### config.mk
export PLATFORM = ihp-sg13g2
export DESIGN_NAME = id_ex_skid_reg
export DESIGN_NICKNAME = d
export VERILOG_FILES = /design/src/rtl/id_ex_skid_reg.sv
export SDC_FILE = /design/constraint.sdc
export NUM_CORES = 1
export LEC_CHECK = 0
export BUFFER_PORTS_ARGS = -buffer_cell sg13g2_buf_2
export CAP_MARGIN = 30
export CORE_UTILIZATION = 45
export CTS_BUF_LIST = sg13g2_buf_2
export DETAILED_ROUTE_END_ITERATION = 8
export PLACE_DENSITY = 0.71
export SETUP_SLACK_MARGIN = 0.1
export SYNTH_ARGS = -nofsm -noshare
export SYNTH_HDL_FRONTEND = slang
export SYNTH_SLANG_ARGS = --single-unit
### constraint.sdc
create_clock -name clk -period 1.3 [get_ports clk]
set_input_delay 0.26 -clock clk [delete_from_list [all_inputs] [get_ports clk]]
set_output_delay 0.26 -clock clk [all_outputs]
set_load 0.01 [all_outputs]
### src/rtl/id_ex_skid_reg.sv
// Decode-to-execute pipeline register with a 2-entry skid buffer.
// in_ready comes straight from a flop, so execute-side back-pressure never
// reaches decode combinationally. Also carries a branch-mispredict flush and
// a saturating stall-cycle counter for performance debug.
//
// in_ctrl packing (LSB-aligned concatenation; bit 20 is spare and passes through):
//   [19] RegWrite  [18:15] ALUctrl  [14] ALUsrc  [13] PCsrc  [12] destsrc
//   [11:9] memCtrl [8] MemWrite [7] UI_control [6] RD1_control
//   [5] PC_RD1_control [4] four_imm_control [3] mul_sel [2:0] ImmSrc
module id_ex_skid_reg #(
    parameter int unsigned XLEN  = 32,
    parameter int unsigned CNT_W = 16
) (
    input  logic             clk,
    input  logic             rst_n,
    input  logic             flush,
    input  logic             clr_stats,
    input  logic             in_valid,
    output logic             in_ready,
    input  logic [20:0]      in_ctrl,
    input  logic [XLEN-1:0]  in_pc,
    input  logic [XLEN-1:0]  in_rd1,
    input  logic [XLEN-1:0]  in_rd2,
    input  logic [XLEN-1:0]  in_imm,
    input  logic [4:0]       in_rs1,
    input  logic [4:0]       in_rs2,
    input  logic [4:0]       in_rd,
    output logic             out_valid,
    input  logic             out_ready,
    output logic [20:0]      out_ctrl,
    output logic [XLEN-1:0]  out_pc,
    output logic [XLEN-1:0]  out_rd1,
    output logic [XLEN-1:0]  out_rd2,
    output logic [XLEN-1:0]  out_imm,
    output logic [4:0]       out_rs1,
    output logic [4:0]       out_rs2,
    output logic [4:0]       out_rd,
    output logic [CNT_W-1:0] stall_cnt
);

    localparam int unsigned PW = 21 + 4 * XLEN + 15;

    localparam int unsigned B_REGWRITE = 19;
    localparam int unsigned B_PCSRC    = 13;
    localparam int unsigned B_MEMWRITE = 8;
    localparam int unsigned B_MULSEL   = 3;

    // Side-effect bits that must never leak to execute while no entry is valid
    localparam logic [20:0] GATE_MASK = (21'd1 << B_REGWRITE) | (21'd1 << B_PCSRC)
                                      | (21'd1 << B_MEMWRITE) | (21'd1 << B_MULSEL);

    logic [PW-1:0]    in_bundle;
    logic [PW-1:0]    m_data;
    logic [PW-1:0]    s_data;
    logic             m_valid;
    logic             s_valid;
    logic             in_ready_q;
    logic             acc;
    logic             drain;
    logic [20:0]      m_ctrl;
    logic [CNT_W-1:0] stall_q;

    assign in_bundle = {in_ctrl, in_pc, in_rd1, in_rd2, in_imm, in_rs1, in_rs2, in_rd};
    assign acc       = in_valid & in_ready_q;
    assign drain     = ~m_valid | out_ready;

    // Entry movement: input -> M directly when M drains, otherwise into S;
    // S always refills M before any new input is taken.
    // in_ready_q is kept as its own flop, always equal to !s_valid.
    always_ff @(posedge clk or negedge rst_n) begin
        if (!rst_n) begin
            m_valid    <= 1'b0;
            s_valid    <= 1'b0;
            in_ready_q <= 1'b1;
            m_data     <= '0;
            s_data     <= '0;
        end else if (flush) begin
            m_valid    <= 1'b0;
            s_valid    <= 1'b0;
            in_ready_q <= 1'b1;
        end else if (s_valid) begin
            if (drain) begin
                m_data     <= s_data;
                m_valid    <= 1'b1;
                s_valid    <= 1'b0;
                in_ready_q <= 1'b1;
            end
        end else if (acc) begin
            if (drain) begin
                m_data  <= in_bundle;
                m_valid <= 1'b1;
            end else begin
                s_data     <= in_bundle;
                s_valid    <= 1'b1;
                in_ready_q <= 1'b0;
            end
        end else if (out_ready) begin
            m_valid <= 1'b0;
        end
    end

    // Saturating count of cycles where execute holds off a valid entry
    always_ff @(posedge clk or negedge rst_n) begin
        if (!rst_n) begin
            stall_q <= '0;
        end else if (clr_stats) begin
            stall_q <= '0;
        end else if (m_valid && !out_ready && !flush && !(&stall_q)) begin
            stall_q <= stall_q + CNT_W'(1);
        end
    end

    assign {m_ctrl, out_pc, out_rd1, out_rd2, out_imm, out_rs1, out_rs2, out_rd} = m_data;

    assign out_ctrl  = m_valid ? m_ctrl : (m_ctrl & ~GATE_MASK);
    assign out_valid = m_valid;
    assign in_ready  = in_ready_q;
    assign stall_cnt = stall_q;

endmodule

# Yosys cells after proc, flatten, opt, wreduce, memory -nomap -nowiden
# Index checks and enable logic that the tools add are counted.
dict set report word_totals {
  regBits 347
  in_bits 170
  elab_cells 50
}
dict set report op_classes {
  n_addsub 1
  eq_ne 2
  n_mux 21
  bitwise 6
  n_reduce_logical 14
}
# cell n
set ops {}
lappend ops {{$mux 164} 4}
lappend ops {{$mux 16} 2}
lappend ops {{$mux 20} 1}
lappend ops {{$add 16x1->16 const B} 1}
lappend ops {{$reduce_and 16->1} 1}
lappend ops {{$mux 1} 14}
lappend ops {{$reduce_and 3->1} 2}
lappend ops {{$not 1->1} 4}
lappend ops {{$reduce_and 4->1} 1}
lappend ops {{$reduce_bool 2->1} 2}
lappend ops {{$reduce_bool 4->1} 1}
lappend ops {{$logic_and 1x1->1} 3}
lappend ops {{$logic_not 1->1} 3}
lappend ops {{$ne 3x2->1 const B} 1}
lappend ops {{$ne 3x3->1 const B} 1}
lappend ops {{$reduce_bool 3->1} 1}
lappend ops {{$and 1x1->1} 1}
lappend ops {{$or 1x1->1} 1}

# Longest topological paths before layout
# Gate-level depths: netlist of the first run.
dict set report logic_depth {
  depth_word 6
  ltp_mapped 8
  ltp_nobuf 4
}

# Worst setup path after synthesis of the first run
# No wires, ideal clock.
dict set report synth_path {
  path_kind {flip-flop to flip-flop}
  start {register m_valid, in the netlist out_valid}
  end {register stall_q[13], in the netlist stall_cnt[13]}
  setup_ns 0.122
  arrival_ns 1.054
  slack_ns 0.124
  path_stages_with_launch 8
  n_path_buf 3
  period_less_slack_ns 1.176
  path_cell_list {dfrbpq_1 > buf_8 > nor2b_1 > buf_2 > nand4_1 > buf_4 > nor4_1 > mux2_1}
}
dict set report synth_via {
  elab_chain_cells 4
}
# element line
set synth_rtl {}
lappend synth_rtl {{start, declared} 55} ;# logic m_valid;
lappend synth_rtl {{start signal, assigned} 72} ;# m_valid <= 1'b0;
lappend synth_rtl {{start signal, assigned} 78} ;# m_valid <= 1'b0;
lappend synth_rtl {{start signal, assigned} 84} ;# m_valid <= 1'b1;
lappend synth_rtl {{$logic_and 1x1->1 (3 in series)} 108} ;# end else if (m_valid && !out_ready && !flush && !(&stall_q)) begin
lappend synth_rtl {{$reduce_bool 2->1 (no line)} n/a}
lappend synth_rtl {{end signal, assigned} 109} ;# stall_q <= stall_q + CNT_W'(1);
lappend synth_rtl {{end, declared} 61} ;# logic [CNT_W-1:0] stall_q;
# Every way passes these cells.
# A chain may end at the register's enable or synchronous reset.

# Final worst setup path of the first run
dict set report layout_path {
  start {register m_valid, in the netlist out_valid}
  end {register stall_q[9], in the netlist stall_cnt[9]}
}
# The elaborated chain is that of the path after synthesis.

==> results of run 1 <==
## worst min-delay path, stage by stage
cell	delay, ps
buf_2	80
nand2b_2	100
buf_2	90
nand2_1	60
a22oi_1	70
nor2_1	40
## how the worst max path moves through the flow
| stage | to | cells past startpoint | startpoint | slack, ps |
|---|---|---|---|---|
| detailed placement | s_data[65] | 9 | out_ready | -250 |
| global route | out_ctrl[3] | 3 | out_valid | -130 |
| CTS | out_ctrl[19] | 3 | out_valid | -40 |
| floorplan | stall_cnt[13] | 7 | out_valid | 120 |
| finish | stall_cnt[9] | 9 | out_valid | 10 |
| global placement | s_data[132] | 8 | out_ready | -5 |
## layout make-up
cell class / count / area share
Clock buffer: 113 / 0.02514
Clock inverter: 47 / 0.006540
Inverter: 9 / 0.001335
Multi-Input combinational cell: 580 / 0.2420
Sequential cell: 347 / 0.4226
Timing Repair Buffer: 839 / 0.3024
## cells by family after synthesis
group,after synthesis
AOI/OAI and AO/OA,19
muxes,496
buffers and inverters,236
and+or+nand+nor,65
DFF,347
## state kept, by name, summed over array words and instances (netlist names)
name,flops
s_valid,1
stall_cnt,16
m_data,164
in_ready,1
s_data,164
out_valid,1
## timing repair
action / in CTS / in global routing
endpoints found under the setup margin: 155 / 514
pin swaps: 5 / 4
setup buffers: 20 / 114
gates resized for setup: 116 / 243
hold buffers: 168 / 0
endpoints found under the hold margin: 330 / 0
## power breakdown
group          total [mW]  switching, mW  internal [mW]
Combinational        5.50           1.72           3.78
Sequential           18.9           1.09           17.8
Clock                4.65           2.84           1.81
Total                29.0           5.65           23.4
## layer usage
layer | GRT usage | routed length (um)
Metal2 | 0.2228 | 37400
Metal3 | 0.1500 | 27740
Metal4 | 0.001635 | 1281
Metal5 | 0 | 17
## layout by cell type (no fill, tap or decap), drive strengths merged, types with 10 or more instances in the layout
| master | instances |
|---|---|
| a21oi | 12 |
| buf | 784 |
| dfrbpq | 347 |
| dlygate4sd3 | 168 |
| inv | 56 |
| mux2 | 496 |
| nor2 | 13 |
| nor2b | 10 |
| nor3 | 10 |
==> metrics.txt, run 1 <==
status finished with violations; failing checks max-fanout violations; post-synth top area cell dfrbpq_1; skew final between 50 and 60 ps; type of origin of the critical path flop; core footprint roughly 0.063 mm2; Die H slightly below 300 um; final hold violations 0; Net Count, Synth around 1,300; FF+latch count, synth 347; Final ANT Viol Nets 0; area of the multi-input gates around 0.0099 mm2; grt ovf 0; worst rel slew slack 0.9022; Layout Cells excl Fill between 1,500 and 2,000; Starting DRT DRC Count 576; CTS Buf Count 99; YS warnings 1; largest family of logic cells by synthesized area multiplexers; clk buf depth 3; sequential-to-total area share from yosys stat 0.5860; CP delay by family, top buffers and inverters; Layout area overhead 40.60%; endpoints failing setup 0; RSZ-0062 raised after global routing true; CP Class flop to flop; crit share post-route 0.9886; WHS Endpoint in_ready; crit-path max cell delay around 200 ps; PortBufs approximately 350; max cap viols 0; P per Cell Area about 710 mW/mm2; Power Total roughly 29 mW; XOR/XNOR Fraction of Synth Area 0; post-layout util 0.6450; post-synthesis cell count about 1,200; Final Max Tran Viols 0; initial antenna violation count 1; routed len/inst 34.33 um; Worst-path clk slew 60 ps; Syn Area/Cell about 25 um2; count of unique library cells instantiated by Yosys 24; number of diodes 0; Peak VDD IR approximately 8 mV; simple-gate share of the synthesized area 0.02152; GR Util All Layers 0.09180; worst reg-to-reg path cell count 9; CP arrival around 1700 ps; max-fanout violation count 1; Critical R2R Launch out_valid; hold path cells 6; clock sink count ~350; Worst R2R Setup Slack 10 ps; Sequential Area between 0.015 and 0.02 mm2; Pre-antenna DRT Iters 6; post-synthesis cell area between 0.02 and 0.03 mm2; Tapcells 0; Worst Setup End Kind flop; Site Rows between 60 and 70; min-delay src out_ready; latest clock arrival within the worst-skew pair about 580 ps; Placed Area between 0.03 and 0.04 mm2; HPWL after DPL between 40,000 and 50,000 um; cell with the most instances after synthesis mux2_1; crit path max fanout 6; H-Tree Depth 4; full die area 0.08346 mm2; top cells by count, synth 496 x mux2_1, 347 x dfrbpq_1, 180 x buf_1; IO Count approximately 350; reg-to-reg critical path endpoint stall_cnt[9]; Fin Setup TNS 0 ps; first-pass GRT wire length about 90,000 um; Critical-path top delay cell dfrbpq_2; area fraction in compound gates after synthesis 0.006379; Vias around 11,000; multiplexer area fraction after synthesis 0.3103; final WL about 66,000 um; vias in the first global route roughly 12,000; # fillers 2,663; fmax 778.1 MHz; Least-Margin Pin Slew roughly 250 ps; Critical Path RT between 1500 and 2000 ps; Die Wd a little under 300 um; Finished Cell Area roughly 0.041 mm2; vias per inst around 6; hold_ws roughly 160 ps; DRC viols 0; Final GP Congestion roughly 0.56; Starting Density 0.4588; Nets 2,046; crit-path cells buf_1 -> buf_2 -> nor2b_2 -> buf_1 -> nand4_1 -> buf_4 -> buf_1 -> nor3_2 -> mux2_1; Area contributors post-synth dfrbpq_1 59%, mux2_1 31%, buf_1 4.5%; placed cells 1,473; PnR worst setup slack approximately 15 ps; root buf cell buf_2; share of the synthesized area in the top cell type 0.5860; Crit path top cell by count buf_1; CP bufs+invs 5; share of cells above drive strength 1 0.3943; worst slack, placed -245.7 ps; Main synth FF type dfrbpq_1; CTS tree built; fin crit period about 1300 ps; Static Leak around 1900 nW; largest net degree at the start of global routing 17; Hold Path Class input port to flop
Note: power is estimated with default switching activity, not from simulation.
==> run 2: changes to the inputs <==
- CORE_UTILIZATION: 45 -> 54
- PLACE_DENSITY: 0.71 -> 0.83
==> run 2 against run 1 <==
The run still ends with max-fanout violations unresolved. Die area is 15% lower. Cell area is 7.6% lower. Global-route usage is 2.1 points higher. Combinational power is 23% lower. Via count is 0.48% higher. Hold slack worse by 60 ps. Clock-buffer cell count is 16 lower. Cell count is 5.5% lower. Core utilization is 7.3 points higher. Setup slack better by 2.5 ps.
==> metrics.txt, run 2 (synthesis results as in run 1) <==
status finished with violations (unchanged); failing checks max-fanout violations (unchanged); Worst R2R Setup Slack 20 ps (was 10 ps); Die Wd 266.8 um (was 288.9 um); full die area 0.07116 mm2 (was 0.08346 mm2); Worst-path clk slew 70 ps (was 60 ps); root buf cell buf_2 (unchanged); clk buf depth 3 (unchanged); Final GP Congestion 0.5747 (was 0.5603); H-Tree Depth 4 (unchanged); crit share post-route 0.9867 (was 0.9886); Psw 5.411 mW (was 5.649 mW); max-fanout violation count 1 (unchanged); Critical Path RT 1680 ps (was 1720 ps); # fillers 1,901 (was 2,663); PnR worst setup slack 17.30 ps (was 14.82 ps); CTS tree built (unchanged); grt ovf 0 (unchanged); skew final 51.97 ps (was 51.76 ps); final WL 65,380 um (was 66,440 um); HPWL after DPL 43,680 um (was 43,260 um); Die H 266.8 um (was 288.9 um); Tapcells 0 (unchanged); reg-to-reg critical path endpoint s_data[91] (was stall_cnt[9]); max cap viols 0 (unchanged); clock sink count 347 (unchanged); Starting DRT DRC Count 643 (was 576); fin crit period 1283 ps (was 1285 ps); RSZ-0062 raised after global routing true (unchanged); fmax 779.6 MHz (was 778.1 MHz); Sw Share 0.1985 (was 0.1947); worst slack, placed -61.03 ps (was -245.7 ps); Final Max Tran Viols 0 (unchanged); CP Class flop to flop (unchanged); core footprint 0.05247 mm2 (was 0.06323 mm2); Hold Path Class input port to async pin (was input port to flop); commonest cells after routing, fill and taps aside 496 x mux2_1, 491 x buf_2, 315 x dfrbpq_1 (was 496 x mux2_1, 406 x buf_2, 217 x dfrbpq_1); Site Rows 60 (was 66); type of origin of the critical path flop (unchanged); P per Cell Area 723.4 mW/mm2 (was 711.4 mW/mm2); Vias 11,360 (was 11,310); DRC viols 0 (unchanged); Seq pwr share 0.685 (was 0.650); Final ANT Viol Nets 0 (unchanged); Least-Margin Pin Slew 267.9 ps (was 245.1 ps); Pre-antenna DRT Iters 4 (was 6); vias in the first global route 11,840 (was 11,930); Starting Density 0.5528 (was 0.4588); total internal power 21.84 mW (was 23.36 mW); Static Leak 1333 nW (was 1869 nW); routed len/inst 35.75 um (was 34.33 um); crit path max fanout 7 (was 6); leading cell type in the layout, fill and taps excluded mux2_1 (unchanged); CTS Buf Count 97 (was 99); number of diodes 0 (unchanged); vias per inst 6.211 (was 5.843); initial antenna violation count 0 (was 1); Peak VDD IR 7.961 mV (was 7.807 mV); first-pass GRT wire length 93,460 um (was 89,420 um); worst reg-to-reg path cell count 9 (unchanged); Worst Setup End Kind flop (unchanged); PortBufs 351 (unchanged); GR Util All Layers 0.1125 (was 0.09180); share of cells above drive strength 1 0.3384 (was 0.3943); largest net degree at the start of global routing 17 (unchanged); Clock power frac 0.160 (about the same); latest clock arrival within the worst-skew pair 520 ps (was 580 ps); worst rel slew slack 0.8931 (was 0.9022); IO Count 352 (unchanged); Critical R2R Launch out_valid (unchanged); Comb pwr share 0.155 (was 0.190); CP arrival 1660 ps (was 1710 ps); Layout area overhead 29.87% (was 40.60%); endpoints failing setup 0 (unchanged); final hold violations 0 (unchanged); hold_ws 103.2 ps (was 163.2 ps); Nets 1,958 (was 2,046)
run 2: worst max-delay path by stage:
stage / startpoint / to / slack (ps) / depth (start not counted)
after CTS: out_valid / out_ctrl[13] / 40 / 3
after floorplan: out_valid / stall_cnt[13] / 120 / 7
after global placement: out_ready / s_data[6] / -30 / 8
after detailed placement: out_ready / s_data[6] / -60 / 8
final: out_valid / s_data[91] / 20 / 9
after global routing: out_valid / stall_cnt[15] / -40 / 9
run 2: power by group through the flow:
stage	combinational [mW]	sequential, mW	clock (mW)
after detailed placement	3.70	18.7	0
after CTS	4.03	18.6	4.22
after global routing	4.50	18.8	4.80
final	4.23	18.7	4.37
after floorplan	2.54	18.3	0
after global placement	3.56	18.7	0
run 2: routing by layer:
metal   routed length, um  GRT usage  vias to the layer above
Metal4               2166   0.002160                        0
Metal1                  -          -                     5493
Metal2              37250     0.2991                     5566
Metal3              25960     0.1632                      301
Metal5                  0          0                        -
run 2: layout make-up:
type,count,area (um2),area share
sequential,347,17060,0.4528
multi-input combinational,580,9850,0.2615
timing repair buffer,753,9578,0.2543
clock buffer,97,880.0,0.02336
clock inverter,43,255.8,0.006791
inverter,9,50.80,0.001349
run 2: metrics by stage:
| step | instance area (um2) | cells | utilization | power [mW] | TNS [ps] |
|---|---|---|---|---|---|
| global route | 37670 | 1829 | 0.7179 | 28.11 | -537.5 |
| detailed placement | 32250 | 1483 | 0.6146 | 22.44 | -872.5 |
| floorplan | 29010 | 1163 | - | 20.87 | 0 |
| CTS | 36160 | 1792 | 0.6891 | 26.80 | 0 |
| finish | 37670 | 1829 | 0.7179 | 27.25 | 0 |
| global placement | 32250 | 1483 | 0.6146 | 22.26 | -306.7 |
run 2: what timing repair did:
| item | in CTS | in global routing |
|---|---|---|
| setup buffers | 4 | 36 |
| hold endpoints to repair | 166 | 1 |
| gates resized for setup | 12 | 126 |
| hold buffers | 165 | 1 |
| gates cloned | 0 | 0 |
| pin swaps | 2 | 13 |
| setup endpoints to repair | 57 | 205 |
run 2: critical path, stage by stage (launching register included):
cell and delay [ps]:
dfrbpq_2 210, buf_1 80, buf_1 80, nand2b_2 60, nor2_2 70, and3_2 200, buf_16 120, buf_1 90
buf_8 90, mux2_1 180
==> run 3: changes to the inputs <==
- REMOVE_ABC_BUFFERS: default -> 1
==> run 3 against run 2 <==
The flow still finishes with violations (max-fanout violations). Critical path depth fell by 6. Non-clock buffer count is 12 lower. Clock power about the same. First-iteration DRC count shrank 13%. Register-to-register slack better by 40 ps. Total power grew 1.2%. Core utilization grew 1.2 points. Clock-buffer cell count stayed put. Global-route usage hardly changed. Clock skew up 3.8 ps. Critical path type is now flop to output pin.
==> metrics.txt, run 3 (synthesis results as in run 1) <==
status finished with violations (unchanged); failing checks max-fanout violations (unchanged); Peak VDD IR 6.972 mV (was 7.961 mV); CP Class flop to output pin (was flop to flop); Sw Share 0.2000 (was 0.1985); fmax 788.6 MHz (was 779.6 MHz); Finished Cell Area 0.03828 mm2 (was 0.03767 mm2); crit share post-route 0.9755 (was 0.9867); Critical-path top delay cell dfrbpq_2 (unchanged); Die Wd 266.8 um (unchanged); Worst-path clk slew 60 ps (was 70 ps); Die H 266.8 um (unchanged); Final ANT Viol Nets 0 (unchanged); final WL 66,860 um (was 65,380 um); Seq pwr share 0.677 (was 0.685); grt ovf 0 (unchanged); GR Util All Layers 0.1121 (was 0.1125); Starting Density 0.5528 (unchanged); final hold violations 0 (unchanged); crit path max fanout 5 (was 7); Worst Setup End Kind output pin (was flop); Critical Path RT 1040 ps (was 1680 ps); Vias 11,320 (was 11,360); max-fanout violation count 1 (unchanged); DRC viols 0 (unchanged); Tapcells 0 (unchanged); vias per inst 6.225 (was 6.211); Comb pwr share 0.164 (was 0.155); Psw 5.515 mW (was 5.411 mW); Layout area overhead 31.96% (was 29.87%); Static Leak 1320 nW (was 1333 nW); core footprint 0.05247 mm2 (unchanged); type of origin of the critical path flop (unchanged); Final GP Congestion 0.5777 (was 0.5747); number of diodes 0 (unchanged); endpoints failing setup 0 (unchanged); CP arrival 1010 ps (was 1660 ps); H-Tree Depth 4 (unchanged); clk buf depth 3 (unchanged); share of cells above drive strength 1 0.3465 (was 0.3384); IO Count 352 (unchanged); Placed Area 0.03258 mm2 (was 0.03225 mm2); crit-path max cell delay 220 ps (was 210 ps); Hold Path Class input port to flop (was input port to async pin); Site Rows 60 (unchanged); root buf cell buf_2 (unchanged); skew final 55.73 ps (was 51.97 ps); commonest cells after routing, fill and taps aside 496 x mux2_1, 485 x buf_2, 326 x dfrbpq_1 (was 496 x mux2_1, 491 x buf_2, 315 x dfrbpq_1); first-pass GRT wire length 93,740 um (was 93,460 um); routed len/inst 36.78 um (was 35.75 um); CTS Buf Count 97 (unchanged); Layout Cells excl Fill 1,818 (was 1,829); leading cell type in the layout, fill and taps excluded mux2_1 (unchanged); Final Max Tran Viols 0 (unchanged); RSZ-0062 raised after global routing true (unchanged); Clock power frac 0.159 (was 0.160); fin crit period 1268 ps (was 1283 ps); P per Cell Area 720.3 mW/mm2 (was 723.4 mW/mm2); Least-Margin Pin Slew 292.8 ps (was 267.9 ps); vias in the first global route 11,970 (was 11,840); max cap viols 0 (unchanged); PortBufs 351 (unchanged); largest net degree at the start of global routing 17 (unchanged); total internal power 22.05 mW (was 21.84 mW); CTS tree built (unchanged); full die area 0.07116 mm2 (unchanged); crit-path cells buf_8 -> and2_1 -> buf_2 (was buf_1 -> buf_1 -> nand2b_2 -> nor2_2 -> and3_2 -> buf_16 -> buf_1 -> buf_8 -> mux2_1); Pre-antenna DRT Iters 4 (unchanged); HPWL after DPL 42,610 um (was 43,680 um); initial antenna violation count 1 (was 0); Starting DRT DRC Count 559 (was 643); worst rel slew slack 0.8832 (was 0.8931); clock sink count 347 (unchanged); placed cells 1,478 (was 1,483); Nets 1,946 (was 1,958); latest clock arrival within the worst-skew pair 520 ps (about the same)
==> run 3: cell types whose count changed in the layout (fill, tap and decap cells not counted), sizes merged <==
cell / before / now
dlygate4sd3: 166 / 167
buf: 684 / 671
inv: 52 / 53
==> run 3: critical path: cells and delay by family (launching register included) <==
| family | cells | cell delay, ps |
|---|---|---|
| DFF | 1 | 220 |
| buffers and inverters | 2 | 200 |
| and+or+nand+nor | 1 | 110 |
==> run 3: final cells by class <==
cell class                      count  area, um2
Sequential cell                   347      17040
Fill cell                        1810      14200
Timing Repair Buffer              741      10200
Multi-Input combinational cell    580       9849
Clock buffer                       97      880.0
Clock inverter                     44      264.9
Inverter                            9      50.80
==> run 3: per-layer routing <==
layer	wire length (um)	vias to the layer above	track usage
Metal4	2424	2	0.003420
Metal5	14	-	0
Metal3	27260	274	0.1712
Metal1	-	5469	-
Metal2	37160	5572	0.2859
==> run 3: final timing paths <==
path / from / to / slack (ps) / cells past startpoint
worst max-delay path: out_valid / out_ctrl[8] / 30 / 3
worst min-delay path: out_ready / in_ready / 100 / 5
worst max register to register: out_valid / stall_cnt[12] / 60 / 7
worst min register to register: in_ready / in_ready / 320 / 2
max in group asynchronous: rst_n / m_data[143] / 560 / 5
min in group asynchronous: rst_n / s_data[128] / 150 / 2
==> run 3: per-stage QoR <==
stage                     setup TNS, ps  hold WS [ps]  setup WS [ps]  power (mW)  utilization
after floorplan                -1355650         280.1          -4155       20.81            -
after global placement           -242.5         300.5         -16.50       22.31       0.6204
after detailed placement          -2599         299.0         -218.0       22.48       0.6208
after CTS                             0         5.019          43.86       26.82       0.6948
after global routing             -325.4         19.63         -82.43       28.45       0.7295
final                                 0         102.2          31.86       27.57       0.7295
==> run 3: power by group through the flow <==
stage | Sequential [mW] | Combinational, mW | Clock (mW)
floorplan | 18.6 | 2.17 | 0
global placement | 18.7 | 3.61 | 0
detailed placement | 18.7 | 3.74 | 0
CTS | 18.6 | 4.07 | 4.20
global route | 18.8 | 4.81 | 4.83
finish | 18.7 | 4.53 | 4.38
==> run 3: timing repair <==
item                                    in CTS  in global routing
gates cloned                                 0                  0
endpoints found under the hold margin      166                  2
hold buffers                               165                  2
endpoints found under the setup margin     125                287
pin swaps                                    1                  5
gates resized for setup                      9                142
setup buffers                                1                 32
